Note: the PDK is modified. The flow below ran on ASAP7 with modified .lib files, in which the cells' delays, pin capacitances and power were randomly rescaled. The results are therefore not those of the original ASAP7. The other PDK files (.lef, .gds, wire RC) are unchanged.

### config.mk
export PLATFORM = asap7
export DESIGN_NAME = fridge_thermostat
export DESIGN_NICKNAME = d
export VERILOG_FILES = /design/src/rtl/fridge_pkg.sv /design/src/rtl/thermo_channel.sv /design/src/rtl/fridge_thermostat.sv
export SDC_FILE = /design/constraint.sdc
export NUM_CORES = 1
export LEC_CHECK = 0
export BC_NLDM_LIB_FILES = /design/modified/asap7sc7p5t_AO_RVT_FF_nldm_211120.lib /design/modified/asap7sc7p5t_INVBUF_RVT_FF_nldm_220122.lib /design/modified/asap7sc7p5t_OA_RVT_FF_nldm_211120.lib /design/modified/asap7sc7p5t_SIMPLE_RVT_FF_nldm_211120.lib /design/modified/asap7sc7p5t_SEQ_RVT_FF_nldm_220123.lib
export BUFFER_PORTS_ARGS = -buffer_cell BUFx3_ASAP7_75t_R
export CORE_MARGIN = 1
export CORE_UTILIZATION = 50
export CORNER = BC
export DETAILED_ROUTE_END_ITERATION = 8
export PLACE_DENSITY = 0.73
export SLEW_MARGIN = 30
export SYNTH_ARGS = -nofsm -noshare
export SYNTH_HDL_FRONTEND = slang
export SYNTH_SLANG_ARGS = --single-unit
export TNS_END_PERCENT = 30
### constraint.sdc
# times in ps, capacitances in fF
create_clock -name clk -period 230 [get_ports clk]
set_input_delay 11.5 -clock clk [delete_from_list [all_inputs] [get_ports clk]]
set_output_delay 11.5 -clock clk [all_outputs]
set_load 0.5 [all_outputs]
### src/rtl/fridge_pkg.sv
// rtl/fridge_pkg.sv - shared widths and state encoding for the fridge thermostat
package fridge_pkg;

    localparam int TEMP_W     = 5;
    localparam int TICK_CNT_W = 16;

    typedef enum logic [1:0] {
        OFF_WAIT = 2'd0,
        IDLE     = 2'd1,
        RUN      = 2'd2,
        DEFROST  = 2'd3
    } thermo_state_t;

endpackage

### src/rtl/thermo_channel.sv
// rtl/thermo_channel.sv - per-compartment cooling demand latch with hysteresis
module thermo_channel
    import fridge_pkg::*;
#(
    parameter int HYST = 2
) (
    input  logic              clk,
    input  logic              rst_n,
    input  logic              pwr,
    input  logic [TEMP_W-1:0] setpoint,
    input  logic [TEMP_W-1:0] sense,
    output logic              dem
);

    localparam int CMP_W = TEMP_W + 1;
    localparam logic [CMP_W-1:0] HYST_C = CMP_W'(HYST);

    logic [CMP_W-1:0] set_level;
    logic             set_hit;
    logic             clr_hit;

    // One extra bit so a high setpoint plus hysteresis cannot wrap to a low threshold.
    assign set_level = {1'b0, setpoint} + HYST_C;
    assign set_hit   = ({1'b0, sense} >= set_level);
    assign clr_hit   = (sense <= setpoint);

    always_ff @(posedge clk or negedge rst_n) begin
        if (!rst_n) begin
            dem <= 1'b0;
        end else if (!pwr) begin
            dem <= 1'b0;
        end else if (set_hit) begin
            dem <= 1'b1;
        end else if (clr_hit) begin
            dem <= 1'b0;
        end
    end

endmodule

### src/rtl/fridge_thermostat.sv
// rtl/fridge_thermostat.sv - compressor/damper/defrost controller; defrost enabled by THERMO_DEFROST_EN
module fridge_thermostat
    import fridge_pkg::*;
#(
    parameter int HYST             = 2,
    parameter int MIN_ON           = 60,
    parameter int MIN_OFF          = 120,
    parameter int DEFROST_INTERVAL = 480,
    parameter int DEFROST_LEN      = 30
) (
    input  logic              clk,
    input  logic              rst_n,
    input  logic              tick,
    input  logic              fgp,
    input  logic              frp,
    input  logic [TEMP_W-1:0] fgt,
    input  logic [TEMP_W-1:0] frt,
    input  logic [TEMP_W-1:0] fg_sense,
    input  logic [TEMP_W-1:0] fr_sense,
    output logic              comp_on,
    output logic              fg_damper,
    output logic              fr_damper,
    output logic              defrost_on,
    output logic [1:0]        state
);

    localparam logic [1:0] ST_OFF_WAIT = OFF_WAIT;
    localparam logic [1:0] ST_IDLE     = IDLE;
    localparam logic [1:0] ST_RUN      = RUN;
    localparam logic [1:0] ST_DEFROST  = DEFROST;

    localparam logic [TICK_CNT_W-1:0] MIN_ON_C  = TICK_CNT_W'(MIN_ON);
    localparam logic [TICK_CNT_W-1:0] MIN_OFF_C = TICK_CNT_W'(MIN_OFF);

    logic                  fg_dem;
    logic                  fr_dem;
    logic                  any_dem;
    logic [1:0]            state_d;
    logic [TICK_CNT_W-1:0] cnt;
    logic [TICK_CNT_W-1:0] cnt_d;
    logic [TICK_CNT_W-1:0] cnt_inc;

    thermo_channel #(.HYST(HYST)) u_fg_channel (
        .clk      (clk),
        .rst_n    (rst_n),
        .pwr      (fgp),
        .setpoint (fgt),
        .sense    (fg_sense),
        .dem      (fg_dem)
    );

    thermo_channel #(.HYST(HYST)) u_fr_channel (
        .clk      (clk),
        .rst_n    (rst_n),
        .pwr      (frp),
        .setpoint (frt),
        .sense    (fr_sense),
        .dem      (fr_dem)
    );

    assign any_dem = fg_dem | fr_dem;
    assign cnt_inc = (cnt == '1) ? cnt : cnt + 1'b1;

`ifdef THERMO_DEFROST_EN
    localparam logic [TICK_CNT_W-1:0] DEF_INT_C = TICK_CNT_W'(DEFROST_INTERVAL);
    localparam logic [TICK_CNT_W-1:0] DEF_LEN_C = TICK_CNT_W'(DEFROST_LEN);

    logic [TICK_CNT_W-1:0] run_acc;
    logic [TICK_CNT_W-1:0] run_acc_d;
    logic [TICK_CNT_W-1:0] run_acc_inc;

    assign run_acc_inc = (run_acc >= DEF_INT_C) ? run_acc : run_acc + 1'b1;
`else
    logic unused_defrost_cfg;
    assign unused_defrost_cfg = ^{DEFROST_INTERVAL, DEFROST_LEN};
`endif

    // Timed exits compare the post-increment count, so a state lasts exactly N ticks.
    always_comb begin
        state_d = state;
        cnt_d   = cnt;
`ifdef THERMO_DEFROST_EN
        run_acc_d = run_acc;
`endif
        case (state)
            ST_OFF_WAIT: begin
                if (tick) begin
                    if (cnt_inc >= MIN_OFF_C) begin
                        state_d = ST_IDLE;
                        cnt_d   = '0;
                    end else begin
                        cnt_d = cnt_inc;
                    end
                end
            end
            ST_IDLE: begin
                if (any_dem) begin
                    state_d = ST_RUN;
                    cnt_d   = '0;
                end
            end
            ST_RUN: begin
                if (tick) begin
                    cnt_d = cnt_inc;
`ifdef THERMO_DEFROST_EN
                    run_acc_d = run_acc_inc;
                    if ((cnt_inc >= MIN_ON_C) && (run_acc_inc == DEF_INT_C)) begin
                        state_d = ST_DEFROST;
                        cnt_d   = '0;
                    end else
`endif
                    if ((cnt_inc >= MIN_ON_C) && !any_dem) begin
                        state_d = ST_OFF_WAIT;
                        cnt_d   = '0;
                    end
                end
            end
            ST_DEFROST: begin
`ifdef THERMO_DEFROST_EN
                if (tick) begin
                    if (cnt_inc >= DEF_LEN_C) begin
                        state_d   = ST_OFF_WAIT;
                        cnt_d     = '0;
                        run_acc_d = '0;
                    end else begin
                        cnt_d = cnt_inc;
                    end
                end
`else
                state_d = ST_OFF_WAIT;
                cnt_d   = '0;
`endif
            end
        endcase
    end

    always_ff @(posedge clk or negedge rst_n) begin
        if (!rst_n) begin
            state <= ST_OFF_WAIT;
            cnt   <= '0;
`ifdef THERMO_DEFROST_EN
            run_acc <= '0;
`endif
        end else begin
            state <= state_d;
            cnt   <= cnt_d;
`ifdef THERMO_DEFROST_EN
            run_acc <= run_acc_d;
`endif
        end
    end

    assign comp_on   = (state == ST_RUN);
    assign fg_damper = comp_on & fg_dem;
    assign fr_damper = comp_on & fr_dem;
`ifdef THERMO_DEFROST_EN
    assign defrost_on = (state == ST_DEFROST);
`else
    assign defrost_on = 1'b0;
`endif

endmodule

### asap7_excerpts/config.mk
# Some lines of asap7/config.mk
# The design's config.mk overrides what is set with ?=.
export DONT_USE_CELLS          = *x1p*_ASAP7* *xp*_ASAP7*
export DONT_USE_CELLS          += SDF* ICG*
export IO_PLACER_H             ?= M4
export IO_PLACER_V             ?= M5
export MIN_ROUTING_LAYER       ?= M2
export MIN_CLK_ROUTING_LAYER   ?= M4
export MAX_ROUTING_LAYER       ?= M7
### asap7_excerpts/tech.lef
# Some lines of asap7/lef/asap7_tech_1x_201209.lef
LAYER M2
  TYPE ROUTING ;
  DIRECTION HORIZONTAL ;
  WIDTH 0.018 ;
  PITCH 0.045 0.036 ;
END M2
LAYER M3
  TYPE ROUTING ;
  DIRECTION VERTICAL ;
  PITCH 0.036 ;
  WIDTH 0.018 ;
END M3
LAYER M4
  TYPE ROUTING ;
  DIRECTION HORIZONTAL ;
  PITCH 0.048 ;
  WIDTH 0.024 ;
END M4
LAYER M5
  TYPE ROUTING ;
  DIRECTION VERTICAL ;
  PITCH 0.048 ;
  WIDTH 0.024 ;
END M5
LAYER M6
  TYPE ROUTING ;
  DIRECTION HORIZONTAL ;
  PITCH 0.064 ;
  WIDTH 0.032 ;
END M6
LAYER M7
  TYPE ROUTING ;
  DIRECTION VERTICAL ;
  PITCH 0.064 ;
  WIDTH 0.032 ;
  TYPE ROUTING ;
  DIRECTION VERTICAL ;
END M7
# Some lines of asap7/lef/asap7sc7p5t_28_R_1x_220121a.lef
SITE asap7sc7p5t
  CLASS CORE ;
  SIZE 0.054 BY 0.270 ;
END asap7sc7p5t
### asap7_excerpts/setRC.tcl
# Some lines of asap7/setRC.tcl
# Resistance in kohm and capacitance in fF, per um of wire. Final timing uses extracted values instead.
set_layer_rc -layer M2 -resistance 4.62311E-02 -capacitance 1.84542E-01
set_layer_rc -layer M3 -resistance 3.63251E-02 -capacitance 1.53955E-01
set_layer_rc -layer M4 -resistance 2.03083E-02 -capacitance 1.89434E-01
set_layer_rc -layer M5 -resistance 1.93005E-02 -capacitance 1.71593E-01
set_layer_rc -layer M6 -resistance 1.18619E-02 -capacitance 1.76146E-01
set_layer_rc -layer M7 -resistance 1.25311E-02 -capacitance 1.47030E-01
set_wire_rc -signal -resistance 3.23151E-02 -capacitance 1.73323E-01
set_wire_rc -clock -resistance 5.13971E-02 -capacitance 1.44549E-01
### asap7_excerpts/modified/cells.lib
/* Modified .lib (not the original ASAP7 values) */
/* An excerpt, not the whole library; the values are the modified ones that the flow read. Cells:
   for some kinds of gate, the type with the most instances after synthesis of the first run. It
   also covers part of the worst setup path after layout of the first run. Delay tables are given
   for some arcs of that path, cut to the rows and columns near its slews and loads. The other
   tables are samples, cut to their first index points. Units and nominal conditions, the same in
   each file, are given once. Everything else is left out. */
/* /design/modified/asap7sc7p5t_AO_RVT_FF_nldm_211120.lib (modified) */
library (asap7sc7p5t_AO_RVT_FF_nldm_211120) {
  delay_model : table_lookup;
  capacitive_load_unit (1,ff);
  leakage_power_unit : "1pW";
  time_unit : "1ps";
  voltage_unit : "1V";
  nom_voltage : 0.77;
  lu_table_template (delay_template_7x7_x1) {
    variable_1 : input_net_transition;
    variable_2 : total_output_net_capacitance;
  }
  power_lut_template (power_template_7x7_x1) {
    variable_1 : input_transition_time;
    variable_2 : total_output_net_capacitance;
  }
  cell (AO21x1_ASAP7_75t_R) {
    area : 0.08748;
    leakage_power () {
      value : 35.2665;
    }
    pin (Y) {
      direction : output;
      function : "(A1 * A2) + (B)";
      internal_power () {
        related_pin : "B";
        when : "(!A1 * !A2)";
        rise_power (power_template_7x7_x1) {
          index_1 ("5, 10, 20");
          index_2 ("0.72, 1.44");
          values ( \
            "0.10837, 0.113468", \
            "0.103166, 0.107361", \
            "0.10012, 0.103922" \
          );
        }
      }
    }
    pin (A1) {
      direction : input;
      capacitance : 0.576607;
    }
    pin (A2) {
      direction : input;
      capacitance : 0.589781;
    }
    pin (B) {
      direction : input;
      capacitance : 0.590051;
    }
  }
  cell (AOI21x1_ASAP7_75t_R) {
    area : 0.11664;
    pin (Y) {
      direction : output;
      function : "(!A1 * !B) + (!A2 * !B)";
      timing () {
        related_pin : "A1";
        timing_sense : negative_unate;
        timing_type : combinational;
        cell_fall (delay_template_7x7_x1) {
          index_1 ("10, 20");
          index_2 ("2.88, 5.76");
          values ( \
            "10.3493, 15.2881", \
            "12.8696, 17.865" \
          );
        }
      }
    }
    pin (A1) {
      direction : input;
      capacitance : 1.153;
    }
    pin (A2) {
      direction : input;
      capacitance : 1.01349;
    }
    pin (B) {
      direction : input;
      capacitance : 1.15471;
    }
  }
}
/* /design/modified/asap7sc7p5t_INVBUF_RVT_FF_nldm_220122.lib (modified) */
library (asap7sc7p5t_INVBUF_RVT_FF_nldm_211120) {
  lu_table_template (delay_template_7x7_x1) {
    variable_1 : input_net_transition;
    variable_2 : total_output_net_capacitance;
  }
  power_lut_template (power_template_7x7_x1) {
    variable_1 : input_transition_time;
    variable_2 : total_output_net_capacitance;
  }
  cell (BUFx6f_ASAP7_75t_R) {
    area : 0.1458;
    leakage_power () {
      value : 114.809;
    }
    pin (Y) {
      direction : output;
      function : "A";
      timing () {
        related_pin : "A";
        timing_sense : positive_unate;
        timing_type : combinational;
        cell_rise (delay_template_7x7_x1) {
          index_1 ("5, 10");
          index_2 ("2.88, 5.76");
          values ( \
            "12.1858, 14.0373", \
            "13.9032, 15.7454" \
          );
        }
      }
    }
    pin (A) {
      direction : input;
      capacitance : 1.35982;
    }
  }
  cell (INVx1_ASAP7_75t_R) {
    area : 0.04374;
    leakage_power () {
      value : 14.6773;
    }
    pin (Y) {
      direction : output;
      function : "!A";
      timing () {
        related_pin : "A";
        timing_sense : negative_unate;
        timing_type : combinational;
        cell_rise (delay_template_7x7_x1) {
          index_1 ("5, 10, 20");
          index_2 ("0.72, 1.44, 2.88");
          values ( \
            "5.97175, 8.24243, 12.6888", \
            "7.67116, 10.176, 14.6023", \
            "10.0762, 13.4033, 18.6462" \
          );
        }
      }
      internal_power () {
        related_pin : "A";
        rise_power (power_template_7x7_x1) {
          index_1 ("5, 10, 20");
          index_2 ("0.72, 1.44");
          values ( \
            "0.121769, 0.125411", \
            "0.117243, 0.119434", \
            "0.118824, 0.11968" \
          );
        }
      }
    }
    pin (A) {
      direction : input;
      capacitance : 0.540136;
    }
  }
}
/* /design/modified/asap7sc7p5t_OA_RVT_FF_nldm_211120.lib (modified) */
library (asap7sc7p5t_OA_RVT_FF_nldm_211120) {
  lu_table_template (delay_template_7x7_x1) {
    variable_1 : input_net_transition;
    variable_2 : total_output_net_capacitance;
  }
  cell (OAI21x1_ASAP7_75t_R) {
    area : 0.11664;
    leakage_power () {
      value : 61.355;
    }
    pin (Y) {
      direction : output;
      function : "(!A1 * !A2) + (!B)";
      timing () {
        related_pin : "A2";
        timing_sense : negative_unate;
        timing_type : combinational;
        cell_rise (delay_template_7x7_x1) {
          index_1 ("10, 20, 40");
          index_2 ("0.72, 1.44, 2.88");
          values ( \
            "8.79694, 10.7015, 14.4116", \
            "10.6223, 12.7978, 16.8088", \
            "13.2696, 15.9262, 20.5735" \
          );
        }
      }
    }
    pin (A1) {
      direction : input;
      capacitance : 1.1029;
    }
    pin (A2) {
      direction : input;
      capacitance : 0.960239;
    }
    pin (B) {
      direction : input;
      capacitance : 1.22721;
    }
  }
}
/* /design/modified/asap7sc7p5t_SIMPLE_RVT_FF_nldm_211120.lib (modified) */
library (asap7sc7p5t_SIMPLE_RVT_FF_nldm_250407) {
  lu_table_template (delay_template_7x7) {
    variable_1 : input_net_transition;
    variable_2 : total_output_net_capacitance;
  }
  cell (AND2x2_ASAP7_75t_R) {
    area : 0.08748;
    cell_leakage_power : 42.0392;
    leakage_power () {
      value : 42.0392;
    }
    pin (Y) {
      direction : output;
      function : "(A * B)";
    }
    pin (A) {
      direction : input;
      capacitance : 0.458077;
    }
    pin (B) {
      direction : input;
      capacitance : 0.467379;
    }
  }
  cell (AND4x2_ASAP7_75t_R) {
    area : 0.11664;
    pin (Y) {
      direction : output;
      function : "(A * B * C * D)";
      timing () {
        related_pin : "B";
        timing_sense : positive_unate;
        timing_type : combinational;
        cell_rise (delay_template_7x7) {
          index_1 ("20, 40");
          index_2 ("1.44, 2.88, 5.76");
          values ( \
            "24.3952, 27.2367, 31.8645", \
            "27.6571, 30.5521, 35.2304" \
          );
        }
      }
    }
    pin (A) {
      direction : input;
      capacitance : 0.532047;
    }
    pin (B) {
      direction : input;
      capacitance : 0.49705;
    }
    pin (C) {
      direction : input;
      capacitance : 0.495207;
    }
    pin (D) {
      direction : input;
      capacitance : 0.509569;
    }
  }
  cell (MAJx2_ASAP7_75t_R) {
    area : 0.13122;
    cell_leakage_power : 59.5724;
    leakage_power () {
      value : 59.5724;
    }
    pin (Y) {
      direction : output;
      function : "(A * B) + (A * C) + (B * C)";
      timing () {
        related_pin : "A";
        timing_sense : positive_unate;
        timing_type : combinational;
        cell_rise (delay_template_7x7) {
          index_1 ("5, 10, 20");
          index_2 ("1.44, 2.88, 5.76");
          values ( \
            "14.0665, 16.2427, 19.9657", \
            "15.289, 17.4619, 21.1758", \
            "17.7074, 19.8738, 23.5791" \
          );
        }
      }
    }
    pin (A) {
      direction : input;
      capacitance : 0.620484;
    }
    pin (B) {
      direction : input;
      capacitance : 1.17566;
    }
    pin (C) {
      direction : input;
      capacitance : 1.01244;
    }
  }
  cell (NAND2x1_ASAP7_75t_R) {
    area : 0.08748;
    cell_leakage_power : 29.2091;
    leakage_power () {
      value : 29.2091;
    }
    pin (Y) {
      direction : output;
      function : "(!A) + (!B)";
    }
    pin (A) {
      direction : input;
      capacitance : 0.766076;
    }
    pin (B) {
      direction : input;
      capacitance : 0.76719;
    }
  }
  cell (NAND2x2_ASAP7_75t_R) {
    area : 0.1458;
    pin (Y) {
      direction : output;
      function : "(!A) + (!B)";
      timing () {
        related_pin : "B";
        timing_sense : negative_unate;
        timing_type : combinational;
        cell_rise (delay_template_7x7) {
          index_1 ("20, 40, 80");
          index_2 ("2.88, 5.76, 11.52");
          values ( \
            "15.9467, 21.4241, 31.0329", \
            "21.0367, 28.2264, 39.4885", \
            "28.5339, 37.974, 52.7739" \
          );
        }
      }
    }
    pin (A) {
      direction : input;
      capacitance : 1.49035;
    }
    pin (B) {
      direction : input;
      capacitance : 1.57745;
    }
  }
  cell (NOR2x1_ASAP7_75t_R) {
    area : 0.08748;
    cell_leakage_power : 26.1476;
    leakage_power () {
      value : 26.1476;
    }
    pin (Y) {
      direction : output;
      function : "(!A * !B)";
      timing () {
        related_pin : "A";
        timing_sense : negative_unate;
        timing_type : combinational;
        cell_rise (delay_template_7x7) {
          index_1 ("5, 10");
          index_2 ("0.72, 1.44, 2.88");
          values ( \
            "5.69748, 7.28375, 10.3863", \
            "6.72087, 8.35777, 11.4758" \
          );
        }
      }
    }
    pin (A) {
      direction : input;
      capacitance : 1.03497;
    }
    pin (B) {
      direction : input;
      capacitance : 1.04898;
    }
  }
  cell (OR3x1_ASAP7_75t_R) {
    area : 0.08748;
    cell_leakage_power : 55.3331;
    leakage_power () {
      value : 55.3331;
    }
    pin (Y) {
      direction : output;
      function : "(A) + (B) + (C)";
    }
    pin (A) {
      direction : input;
      capacitance : 0.549104;
    }
    pin (B) {
      direction : input;
      capacitance : 0.515077;
    }
    pin (C) {
      direction : input;
      capacitance : 0.542865;
    }
  }
  cell (OR4x1_ASAP7_75t_R) {
    area : 0.10206;
    pin (Y) {
      direction : output;
      function : "(A) + (B) + (C) + (D)";
      timing () {
        related_pin : "A";
        timing_sense : positive_unate;
        timing_type : combinational;
        cell_fall (delay_template_7x7) {
          index_1 ("5, 10, 20");
          index_2 ("1.44, 2.88, 5.76");
          values ( \
            "20.6427, 24.5986, 31.2511", \
            "21.5274, 25.4743, 32.1265", \
            "23.7876, 27.7305, 34.3881" \
          );
        }
      }
    }
    pin (A) {
      direction : input;
      capacitance : 0.551821;
    }
    pin (B) {
      direction : input;
      capacitance : 0.515462;
    }
    pin (C) {
      direction : input;
      capacitance : 0.514361;
    }
    pin (D) {
      direction : input;
      capacitance : 0.529572;
    }
  }
  cell (TIEHIx1_ASAP7_75t_R) {
    area : 0.04374;
    cell_leakage_power : 0.536205;
    leakage_power () {
      value : 0.536205;
    }
    pin (H) {
      direction : output;
      function : "1";
    }
  }
  cell (XNOR2x2_ASAP7_75t_R) {
    area : 0.16038;
    cell_leakage_power : 86.4444;
    leakage_power () {
      value : 86.4444;
    }
    pin (Y) {
      direction : output;
      function : "(A * B) + (!A * !B)";
      timing () {
        related_pin : "A";
        timing_sense : non_unate;
        timing_type : combinational;
        cell_rise (delay_template_7x7) {
          index_1 ("5, 10");
          index_2 ("1.44, 2.88");
          values ( \
            "27.9927, 31.0536", \
            "29.5524, 32.6207" \
          );
        }
      }
    }
    pin (A) {
      direction : input;
      capacitance : 1.09306;
    }
    pin (B) {
      direction : input;
      capacitance : 1.02448;
    }
  }
}
/* /design/modified/asap7sc7p5t_SEQ_RVT_FF_nldm_220123.lib (modified) */
library (asap7sc7p5t_SEQ_RVT_FF_nldm_220123) {
  lu_table_template (delay_template_7x7) {
    variable_1 : input_net_transition;
    variable_2 : total_output_net_capacitance;
  }
  power_lut_template (passive_power_template_7x1) {
    variable_1 : input_transition_time;
  }
  cell (DFFASRHQNx1_ASAP7_75t_R) {
    area : 0.37908;
    leakage_power () {
      value : 112.496;
    }
    pin (QN) {
      direction : output;
      function : "IQN";
      timing () {
        related_pin : "CLK";
        timing_sense : non_unate;
        timing_type : rising_edge;
        cell_fall (delay_template_7x7) {
          index_1 ("20, 40, 80");
          index_2 ("1.44, 2.88, 5.76");
          values ( \
            "43.4307, 49.5661, 58.9081", \
            "47.4531, 53.5796, 62.9291", \
            "52.796, 58.926, 68.2713" \
          );
        }
      }
    }
    pin (CLK) {
      direction : input;
      capacitance : 0.377364;
      internal_power () {
        when : "(!D * !RESETN * !SETN * !QN)";
        rise_power (passive_power_template_7x1) {
          index_1 ("5, 10");
          values ( \
            "0.28098, 0.276914" \
          );
        }
      }
    }
    pin (D) {
      direction : input;
      capacitance : 0.467572;
    }
    pin (RESETN) {
      direction : input;
      capacitance : 0.602182;
    }
    pin (SETN) {
      direction : input;
      capacitance : 0.873345;
    }
    ff (IQN,IQNN) {
      clear : "!SETN";
      clocked_on : "CLK";
      next_state : "!D";
      preset : "!RESETN";
    }
  }
}
The following results are with the modified .lib, not the original.
=== Use of the excerpt's cells after synthesis of the first run ===
{| class="wikitable"
|+ Cells by type
! cell type !! count !! total area (µm²)
|-
| INVx1 || 30 || 1.312
|-
| DFFASRHQNx1 || 20 || 7.582
|-
| AO21x1 || 18 || 1.575
|-
| NAND2x1 || 11 || 0.962
|-
| OAI21x1 || 9 || 1.050
|-
| AND2x2 || 8 || 0.700
|-
| OR3x1 || 8 || 0.700
|-
| AND4x2 || 7 || 0.816
|-
| OR4x1 || 7 || 0.714
|-
| AOI21x1 || 6 || 0.700
|-
| NOR2x1 || 6 || 0.525
|-
| XNOR2x2 || 4 || 0.642
|-
| BUFx6f || 2 || 0.292
|-
| MAJx2 || 2 || 0.262
|-
| NAND2x2 || 1 || 0.146
|-
| TIEHIx1 || 1 || 0.044
|-
| other types (24) || 59 || 7.159
|-
| total || 199 || 25.180
|}

=== Worst setup path after layout of the first run, arc by arc ===
Extracted parasitics: loads include the wires, and delays are computed at the effective capacitance, not at the whole load.

* Kind: register to register
* Clock arrival at the launching flip-flop: 37.4 ps

{| class="wikitable"
|+ Arc by arc
! cell type !! pins !! transitions !! wire delay to the input (ps) !! input transition (ps) !! load (fF) !! arc delay (ps) !! arrival at the output (ps)
|-
| DFFASRHQNx1 || CLK->QN || rise->fall || 0.0 || 27.0 || 2.73 || 50.1 || 87.5
|-
| OR5x1 || C->Y || fall->fall || 0.4 || 25.8 || 2.61 || 34.1 || 122.0
|-
| OR4x1 || A->Y || fall->fall || 0.4 || 18.5 || 2.05 || 25.0 || 147.3
|-
| OR3x1 || C->Y || fall->fall || 0.2 || 14.5 || 1.79 || 21.0 || 168.4
|-
| OAI21x1 || A2->Y || fall->rise || 0.1 || 11.9 || 0.65 || 8.9 || 177.5
|-
| AND4x2 || A->Y || rise->rise || 0.1 || 12.1 || 2.47 || 24.2 || 201.8
|-
| AOI21x1 || A1->Y || rise->fall || 0.1 || 13.3 || 5.35 || 15.3 || 217.2
|-
| NAND2x2 || B->Y || fall->rise || 0.3 || 25.6 || 5.51 || 22.4 || 239.9
|-
| AND4x2 || B->Y || rise->rise || 0.8 || 33.8 || 0.72 || 25.2 || 265.9
|}

* Arrival: 266.0 ps
* Data required time: 258.0 ps
* Path slack: -7.9 ps

The following results are with the modified .lib, not the original.
==> results of run 1 <==
## power by group through the flow
stage          sequential [mW]  combinational, mW  clock (mW)
5_1_grt                  0.107              0.249      0.0624
3_5_place_dp             0.108              0.234           0
2_1_floorplan            0.114              0.149           0
3_3_place_gp             0.108              0.232           0
4_1_cts                  0.106              0.238      0.0586
6_report                 0.106              0.238      0.0583
## synth_stat cells, types with 2 or more instances
| library cell | n | share of area |
|---|---|---|
| AND2x2 | 8 | 0.028 |
| AND3x1 | 5 | 0.017 |
| AND4x2 | 7 | 0.032 |
| AND5x1 | 3 | 0.014 |
| AO21x1 | 18 | 0.063 |
| AO22x1 | 2 | 0.010 |
| AO32x1 | 3 | 0.014 |
| AOI21x1 | 6 | 0.028 |
| BUFx2 | 2 | 0.0058 |
| BUFx3 | 2 | 0.0069 |
| BUFx6f | 2 | 0.012 |
| DFFASRHQNx1 | 20 | 0.30 |
| INVx1 | 30 | 0.052 |
| MAJx2 | 2 | 0.010 |
| NAND2x1 | 11 | 0.038 |
| NOR2x1 | 6 | 0.021 |
| OA211x2 | 7 | 0.032 |
| OA21x2 | 5 | 0.020 |
| OAI21x1 | 9 | 0.042 |
| OAI22x1 | 4 | 0.023 |
| OR2x2 | 4 | 0.014 |
| OR2x4 | 3 | 0.014 |
| OR3x1 | 8 | 0.028 |
| OR3x2 | 2 | 0.0081 |
| OR3x4 | 4 | 0.021 |
| OR4x1 | 7 | 0.028 |
| OR5x1 | 2 | 0.0093 |
| XNOR2x2 | 4 | 0.025 |
| XOR2x2 | 2 | 0.013 |
## worst reg2reg max path: stages (launching register included)
cell and delay [ps]:
DFFASRHQNx1 50, OR5x1 35, OR4x1 25, OR3x1 21, OAI21x1 9, AND4x2 24, AOI21x1 15, NAND2x2 23
AND4x2 26
## metal layers
layer	GRT usage	routed length (um)
M2	0.199	208
M3	0.169	249
M4	0.0185	43
M5	0.0322	23
M6	0	0
M7	0	0
## flip-flops by register name, indices dropped and copies added, names as in the netlist
| signal | cells |
|---|---|
| cnt | 16 |
| state | 2 |
| u_fg_channel.dem | 1 |
| u_fr_channel.dem | 1 |
## stage by stage
step	setup TNS (ps)	hold WS [ps]
floorplan	-36.6	-4.90
global placement	-20.6	16.7
detailed placement	-38.2	16.7
CTS	-27.3	3.24
global route	-104	2.85
finish	-31.3	2.68
## cell usage in the layout (no fill, tap or decap), drive strengths merged, types with 8 or more instances in the layout
cell,count
AND2,8
AO21,18
BUF,72
DFFASRHQN,20
INV,31
NAND2,12
OAI21,9
OR3,14
OR4,8
TIEHI,20
## worst max-delay path by stage
stage	startpoint	endpoint	slack, ps	depth (start not counted)
after floorplan	cnt[9]	cnt[9]	-9	9
after global placement	cnt[4]	cnt[10]	-6	8
after detailed placement	cnt[4]	cnt[10]	-9	8
after CTS	cnt[4]	cnt[10]	-8	8
after global routing	cnt[4]	cnt[10]	-16	8
final	cnt[4]	cnt[10]	-8	8
## cells by family (layout without fill, tap and decap cells)
| group | Yosys count | count (layout) | share of synthesized area |
|---|---|---|---|
| simple gates | 73 | 73 | 0.295 |
| fa+ha+maj | 2 | 2 | 0.0104 |
| flops | 20 | 20 | 0.301 |
| other cells | 2 | 21 | 0.00347 |
| xor+xnor | 6 | 6 | 0.0382 |
| compound gates | 59 | 59 | 0.265 |
| buf+inv | 37 | 103 | 0.0869 |
## cell type report
class / count / area share
Timing Repair Buffer: 69 / 0.181
Tie cell: 21 / 0.0280
Clock inverter: 1 / 0.00222
Multi-Input combinational cell: 140 / 0.467
Inverter: 30 / 0.0399
Clock buffer: 3 / 0.00666
Tap cell: 50 / 0.0444
Sequential cell: 20 / 0.231
## timing repair
action                     CTS  global route
hold endpoints to repair    22             0
pin swaps                   10             2
gates resized for setup      1             0
hold buffers                 6             0
setup endpoints to repair   11            12
setup buffers                2             0
==> metrics.txt, run 1 <==
initial core utilization=0.531; Synth Instances=199; mean post-synth cell area=0.127 um2; synthesis warning total=1; worst vdd ir=3650 uV; Final GP Congestion=0.506; post-route insts no fill=334; Layout Area Growth over Synthesis=30.5%; Worst R2R Start=cnt[4]; Remaining DRCs=0; post-route minimum period=238 ps; # clock sinks=20; Critical Path RT=258 ps; CP arrival=266 ps; Inst Count DP=322; Post-Route WL=524 um; share of cells above drive strength 1=0.454; final non-filler cell area=32.8 um2; Antenna Nets Post-Route=0; clock network power share=0.145; Setup WS pre-CTS=-9.32 ps; critical path type=reg -> reg; final-report setup violation count=5; TritonCTS clock tree=built; Leak Pwr=11.2 nW; Port Buffers=29; IO Count=31; Comb pwr share=0.592; fillers=266; P_sw=0.173 mW; clock skew=3.19 ps; failing checks=negative setup slack; gr ovfl total=0; outcome=finished, violations left; pwr dens=12300 nW/um2; final core occ=0.693; die area=82.7 um2; post-synthesis sequential area ratio=0.301; internal power=0.229 mW; Post-synth top flop=DFFASRHQNx1; sequential cell fraction of total power=0.263; H-tree lvl count=1; period utilization=1.03; Post-DP HPWL=427 um; Critical Path Fanout Max=8; CTS Root Cell=BUFx2; overall power=0.403 mW; CP endpoint kind=flip-flop; die width=9.10 um; unrepaired setup endpoints after global routing=true; FMAX=4200 MHz; Worst-Margin Slew=57.9 ps; area of the multi-input gates=15.3 um2; core box area=47.4 um2; max_slew headroom=0.819; Worst path slowest cell=DFFASRHQNx1; post-route setup slack=-7.92 ps; Clk pin slew, worst setup/hold paths=27 ps; vias in the first global route=2091; Post-Syn Area=25.2 um2; MaxCap Viol Count=0; initial drt markers=34; Pins Over Slew Limit=0; FF+latch area=7.58 um2; dpl cell area=31.9 um2; largest net degree at the start of global routing=21; Hold Violations, Final=0; Diodes inserted=0; WL per Instance=1.57 um; Pre-antenna DRT Iters=3; worst-case clock buffer depth=2; R2R Setup Slk=-8 ps; Clock Latency Late Sink=38 ps; Async SR Flop Fraction=1.00; first-pass GRT wire length=896 um; Yosys reg bits=20; RR Endpoint=cnt[10]; fin nets=310; reg2reg path depth=8; chip height=9.10 um; Buf/Inv on CP=0; Hold Crit Class=in -> async; CP most frequent cell=AND4x2; crit-path max cell delay=50 ps; Sw Share=0.430; Largest delay share family, worst path=simple AND/OR/NAND/NOR gates; Unique masters post-synth=40; nature of the critical path startpoint=flip-flop; TritonCTS Buffers=3; Via Count=2179; Total GRT Usage=0.0862; critical-path cell list=OR5x1 -> OR4x1 -> OR3x1 -> OAI21x1 -> AND4x2 -> AOI21x1 -> NAND2x2 -> AND4x2; Rows=25; via/cell ratio=6.52
Power figures use the tool's default switching activity.
==> run 2: changes to the inputs <==
--- a/config.mk
+++ b/config.mk
@@ -7,11 +7,13 @@
 export LEC_CHECK = 0
 export BC_NLDM_LIB_FILES = /design/modified/asap7sc7p5t_AO_RVT_FF_nldm_211120.lib /design/modified/asap7sc7p5t_INVBUF_RVT_FF_nldm_220122.lib /design/modified/asap7sc7p5t_OA_RVT_FF_nldm_211120.lib /design/modified/asap7sc7p5t_SIMPLE_RVT_FF_nldm_211120.lib /design/modified/asap7sc7p5t_SEQ_RVT_FF_nldm_220123.lib
 export BUFFER_PORTS_ARGS = -buffer_cell BUFx3_ASAP7_75t_R
+export CELL_PAD_IN_SITES_DETAIL_PLACEMENT = 1
+export CELL_PAD_IN_SITES_GLOBAL_PLACEMENT = 1
 export CORE_MARGIN = 1
-export CORE_UTILIZATION = 50
+export CORE_UTILIZATION = 41
 export CORNER = BC
 export DETAILED_ROUTE_END_ITERATION = 8
-export PLACE_DENSITY = 0.73
+export PLACE_DENSITY = 0.76
 export SLEW_MARGIN = 30
 export SYNTH_ARGS = -nofsm -noshare
 export SYNTH_HDL_FRONTEND = slang
The following results are with the modified .lib, not the original.
==> metrics.txt, run 2 (synthesis gave the netlist of run 1 again) <==
outcome=finished, violations left; failing checks=negative setup slack; crit-path max cell delay=53 ps; pwr dens=12100 nW/um2; CP most frequent cell=AND4x2; post-route minimum period=237 ps; unrepaired setup endpoints after global routing=true; M4 wire length=49 um; final non-filler cell area=33.1 um2; CTS Root Cell=BUFx2; MaxCap Viol Count=0; via/cell ratio=6.37; fin nets=309; WL M2=232 um; max_slew headroom=0.765; Post-Route WL=605 um; core box area=58.8 um2; Antenna Nets Post-Route=0; largest net degree at the start of global routing=21; Layout Area Growth over Synthesis=31.3%; initial core utilization=0.428; Largest regs=cnt x16, state x2; critical path type=reg -> reg; IO Count=31; Critical Path Fanout Max=5; most frequent cells in the layout=BUFx3 (59), INVx1 (30), DFFASRHQNx1 (20), TIEHIx1 (20), AO21x1 (18); register name with the most flops=cnt; critical-path cell list=OR5x1 -> OR3x1 -> OR4x1 -> AND5x1 -> AND4x2 -> AOI21x1 -> BUFx3 -> AND4x2 -> AO21x1; worst-case clock buffer depth=2; worst vdd ir=2810 uV; post-route setup slack=-6.91 ps; Pre-antenna DRT Iters=4; WL per Instance=1.79 um; die width=9.84 um; reg2reg path depth=9; fillers=466; dpl cell area=31.9 um2; # clock sinks=20; Remaining DRCs=0; TritonCTS clock tree=built; CP endpoint kind=flip-flop; vias in the first global route=2168; Hold Crit Class=in -> async; gr ovfl total=0; Clk pin slew, worst setup/hold paths=25 ps; Setup WS pre-CTS=-10.6 ps; final-report setup violation count=9; first-pass GRT wire length=995 um; Leak Pwr=11.4 nW; Pins Over Slew Limit=0; share of cells above drive strength 1=0.454; Final GP Congestion=0.548; Diodes inserted=0; Post-DP HPWL=486 um; Worst-Margin Slew=75.3 ps; chip height=9.84 um; max reg flops=16; Critical Path RT=256 ps; clock skew=2.96 ps; Clock Latency Late Sink=36 ps; TritonCTS Buffers=3; CP arrival=263 ps; Total GRT Usage=0.0790; Worst path slowest cell=DFFASRHQNx1; initial drt markers=31; die area=96.7 um2; Via Count=2153; H-tree lvl count=1; period utilization=1.03; M3 wire length=315 um; Hold Violations, Final=0; commonest non-fill, non-tap cell in the layout=BUFx3; Port Buffers=29; nature of the critical path startpoint=flip-flop; Rows=28; FMAX=4220 MHz
==> run 2: layout make-up <==
type	instances	area (um2)	area share
well taps	56	1.63	0.0494
clock buffers	3	0.219	0.00662
multi-input cells	140	15.4	0.464
tie cells	21	0.919	0.0278
inverters	30	1.31	0.0397
repair buffers	68	6.04	0.183
flip-flops and latches	20	7.58	0.229
==> run 2: per-stage QoR <==
stage / utilization / hold slack (ps) / total power, mW / cells / setup TNS, ps
after global routing: 0.562 / 5.18 / 0.419 / 338 / -83.3
after global placement: 0.543 / 16.4 / 0.334 / 324 / -23.8
after detailed placement: 0.543 / 16.3 / 0.336 / 324 / -42.3
final: 0.562 / 5.06 / 0.401 / 338 / -34.7
after CTS: 0.562 / 5.49 / 0.402 / 338 / -20.1
after floorplan: - / -4.90 / 0.263 / 218 / -36.6
==> run 2: per-layer routing <==
| layer | share of wire | vias to the layer above | global-route usage |
|---|---|---|---|
| M7 | 0 | - | 0 |
| M1 | - | 857 | - |
| M2 | 0.38 | 1202 | 0.161 |
| M4 | 0.081 | 8 | 0.0275 |
| M6 | 0 | 0 | 0 |
| M5 | 0.013 | 0 | 0.0186 |
| M3 | 0.52 | 86 | 0.174 |
==> run 2: where the power goes <==
group / internal (mW) / switching, mW
registers: 0.0909 / 0.0149
logic: 0.121 / 0.121
clock network: 0.0177 / 0.0351
total: 0.230 / 0.171
==> run 2: what timing repair did <==
| action | 4_1_cts | 5_1_grt |
|---|---|---|
| hold buffers | 6 | 0 |
| pin swaps | 9 | 6 |
| gates resized for setup | 2 | 0 |
| endpoints found under the hold margin | 22 | 0 |
| setup endpoints to repair | 10 | 13 |
| setup buffers | 5 | 0 |
==> run 2: path summary, 6_finish.rpt <==
path                         start          endpoint  slack, ps
setup / recovery            cnt[4]          state[1]         -7
max in group asynchronous    rst_n            cnt[1]        210
min in group clk               fgp  u_fg_channel.dem          7
hold / removal               rst_n  u_fg_channel.dem          5
hold reg to reg            cnt[15]           cnt[15]         51
setup reg to reg            cnt[4]          state[1]         -7
==> run 2: critical path: cells and delay by family (launching register included) <==
family | cells | cell delay (ps)
AOI/OAI and AO/OA | 2 | 22
buffers and inverters | 1 | 21
DFF | 1 | 53
and+or+nand+nor | 6 | 129
==> run 3: changes to the inputs <==
--- a/config.mk
+++ b/config.mk
@@ -18,4 +18,4 @@
 export SYNTH_ARGS = -nofsm -noshare
 export SYNTH_HDL_FRONTEND = slang
 export SYNTH_SLANG_ARGS = --single-unit
-export TNS_END_PERCENT = 30
+export TNS_END_PERCENT = 1
The following results are with the modified .lib, not the original.
==> metrics.txt, run 3 (synthesis gave the netlist of run 1 again) <==
register name with the most flops=cnt; fin nets=313; Critical Path RT=255 ps; Sw Share=0.416; Setup WS pre-CTS=-9.18 ps; Via Count=2164; Post-DP HPWL=455 um; die area=96.7 um2; critical-path cell list=OR4x2 -> NOR3x2 -> AO21x1 -> AND5x1 -> AND4x2 -> AOI21x1 -> NAND2x2 -> AND4x2; largest net degree at the start of global routing=21; MaxCap Viol Count=0; RR Endpoint=cnt[10]; Clock Latency Late Sink=37 ps; most frequent cells in the layout=BUFx3 (65), INVx1 (30), DFFASRHQNx1 (20), TIEHIx1 (20), AO21x1 (18); Rows=28; # clock sinks=20; vias in the first global route=2165; die width=9.84 um; core box area=58.8 um2; Final TNS setup=-29.5 ps; Hold Violations, Final=0; final-report setup violation count=5; max reg flops=16; unrepaired setup endpoints after global routing=true; Worst path slowest cell=DFFASRHQNx1; outcome=finished, violations left; IO Count=31; reg2reg path depth=8; H-tree lvl count=1; initial drt markers=32; Pins Over Slew Limit=0; R2R Setup Slk=-8 ps; Comb pwr share=0.583; post-route setup slack=-7.79 ps; Min Hold Slack=3.46 ps; via/cell ratio=6.31; failing checks=negative setup slack; Hold Crit Class=in -> async; Worst-Margin Slew=59.2 ps; Leak Pwr=11.6 nW; Clk pin slew, worst setup/hold paths=26 ps; nature of the critical path startpoint=flip-flop; pwr dens=12500 nW/um2; period utilization=1.03; max_slew headroom=0.815; clock network power share=0.164; Largest regs=cnt x16, state x2; share of cells above drive strength 1=0.467; initial core utilization=0.428; critical path type=reg -> reg; worst vdd ir=3300 uV; Total GRT Usage=0.0765; Critical Path Fanout Max=8; chip height=9.84 um; commonest non-fill, non-tap cell in the layout=BUFx3; Remaining DRCs=0; TritonCTS clock tree=built; gr ovfl total=0; CTS Root Cell=BUFx2; Antenna Nets Post-Route=0; final core occ=0.569; P_sw=0.174 mW; Diodes inserted=0; sequential cell fraction of total power=0.254; Final GP Congestion=0.556; first-pass GRT wire length=979 um; crit-path max cell delay=52 ps; Worst R2R Start=cnt[7]; Layout Area Growth over Synthesis=32.9%; worst-case clock buffer depth=2; CP most frequent cell=AND4x2; Port Buffers=29; internal power=0.244 mW; WL per Instance=1.67 um; clock skew=2.59 ps; Post-Route WL=574 um; Pre-antenna DRT Iters=2; TritonCTS Buffers=3; post-route minimum period=238 ps; FMAX=4210 MHz; CP endpoint kind=flip-flop; CP arrival=263 ps
## run 3: cell count changes in the layout (fill, tap and decap cells not counted), sizes merged
| cell | before | now |
|---|---|---|
| BUF | 71 | 76 |
## run 3: metrics by stage
| step | cell area (um2) | cells | total power [mW] |
|---|---|---|---|
| 6_report | 33.5 | 343 | 0.417 |
| 4_1_cts | 33.2 | 341 | 0.415 |
| 3_3_place_gp | 32.0 | 326 | 0.343 |
| 5_1_grt | 33.5 | 343 | 0.435 |
| 3_5_place_dp | 32.0 | 326 | 0.345 |
| 2_1_floorplan | 26.0 | 218 | 0.263 |
## run 3: timing repair
action,4_1_cts,5_1_grt
pin swaps,16,8
setup buffers,5,2
hold endpoints to repair,22,0
setup endpoints to repair,13,14
hold buffers,6,0
resized for setup,3,1
## run 3: critical path: cells and delay by family, from the launching register on
family             cells  cell delay, ps
and+or+nand+nor        6             145
DFF                    1              52
AOI/OAI and AO/OA      2              27
## run 3: final cells by class
class	count	area, um2
fill	456	25.3
multi-input combinational	140	15.4
sequential	20	7.58
timing repair buffer	72	6.27
tap	56	1.63
inverter	30	1.31
tie	21	0.919
clock buffer	4	0.335
## run 3: worst max path at each step
stage,startpoint,cells past startpoint,endpoint
final,cnt[7],8,cnt[10]
after global routing,cnt[2],8,cnt[10]
after CTS,cnt[2],8,cnt[10]
after detailed placement,cnt[2],8,cnt[9]
after global placement,cnt[4],9,state[1]
after floorplan,cnt[4],9,cnt[10]
## run 3: power groups by stage
stage | sequential (mW) | combinational (mW) | clock [mW]
finish | 0.106 | 0.243 | 0.0682
global route | 0.107 | 0.256 | 0.0715
CTS | 0.106 | 0.242 | 0.0675
detailed placement | 0.109 | 0.237 | 0
global placement | 0.108 | 0.235 | 0
floorplan | 0.114 | 0.149 | 0
## run 3: metal layers
layer | vias to the layer above | track usage | routed length, um
M7 | - | 0 | 0
M2 | 1213 | 0.162 | 228
M1 | 866 | - | -
M4 | 10 | 0.0258 | 40
M3 | 75 | 0.165 | 293
M6 | 0 | 0 | 0
M5 | 0 | 0.0156 | 11
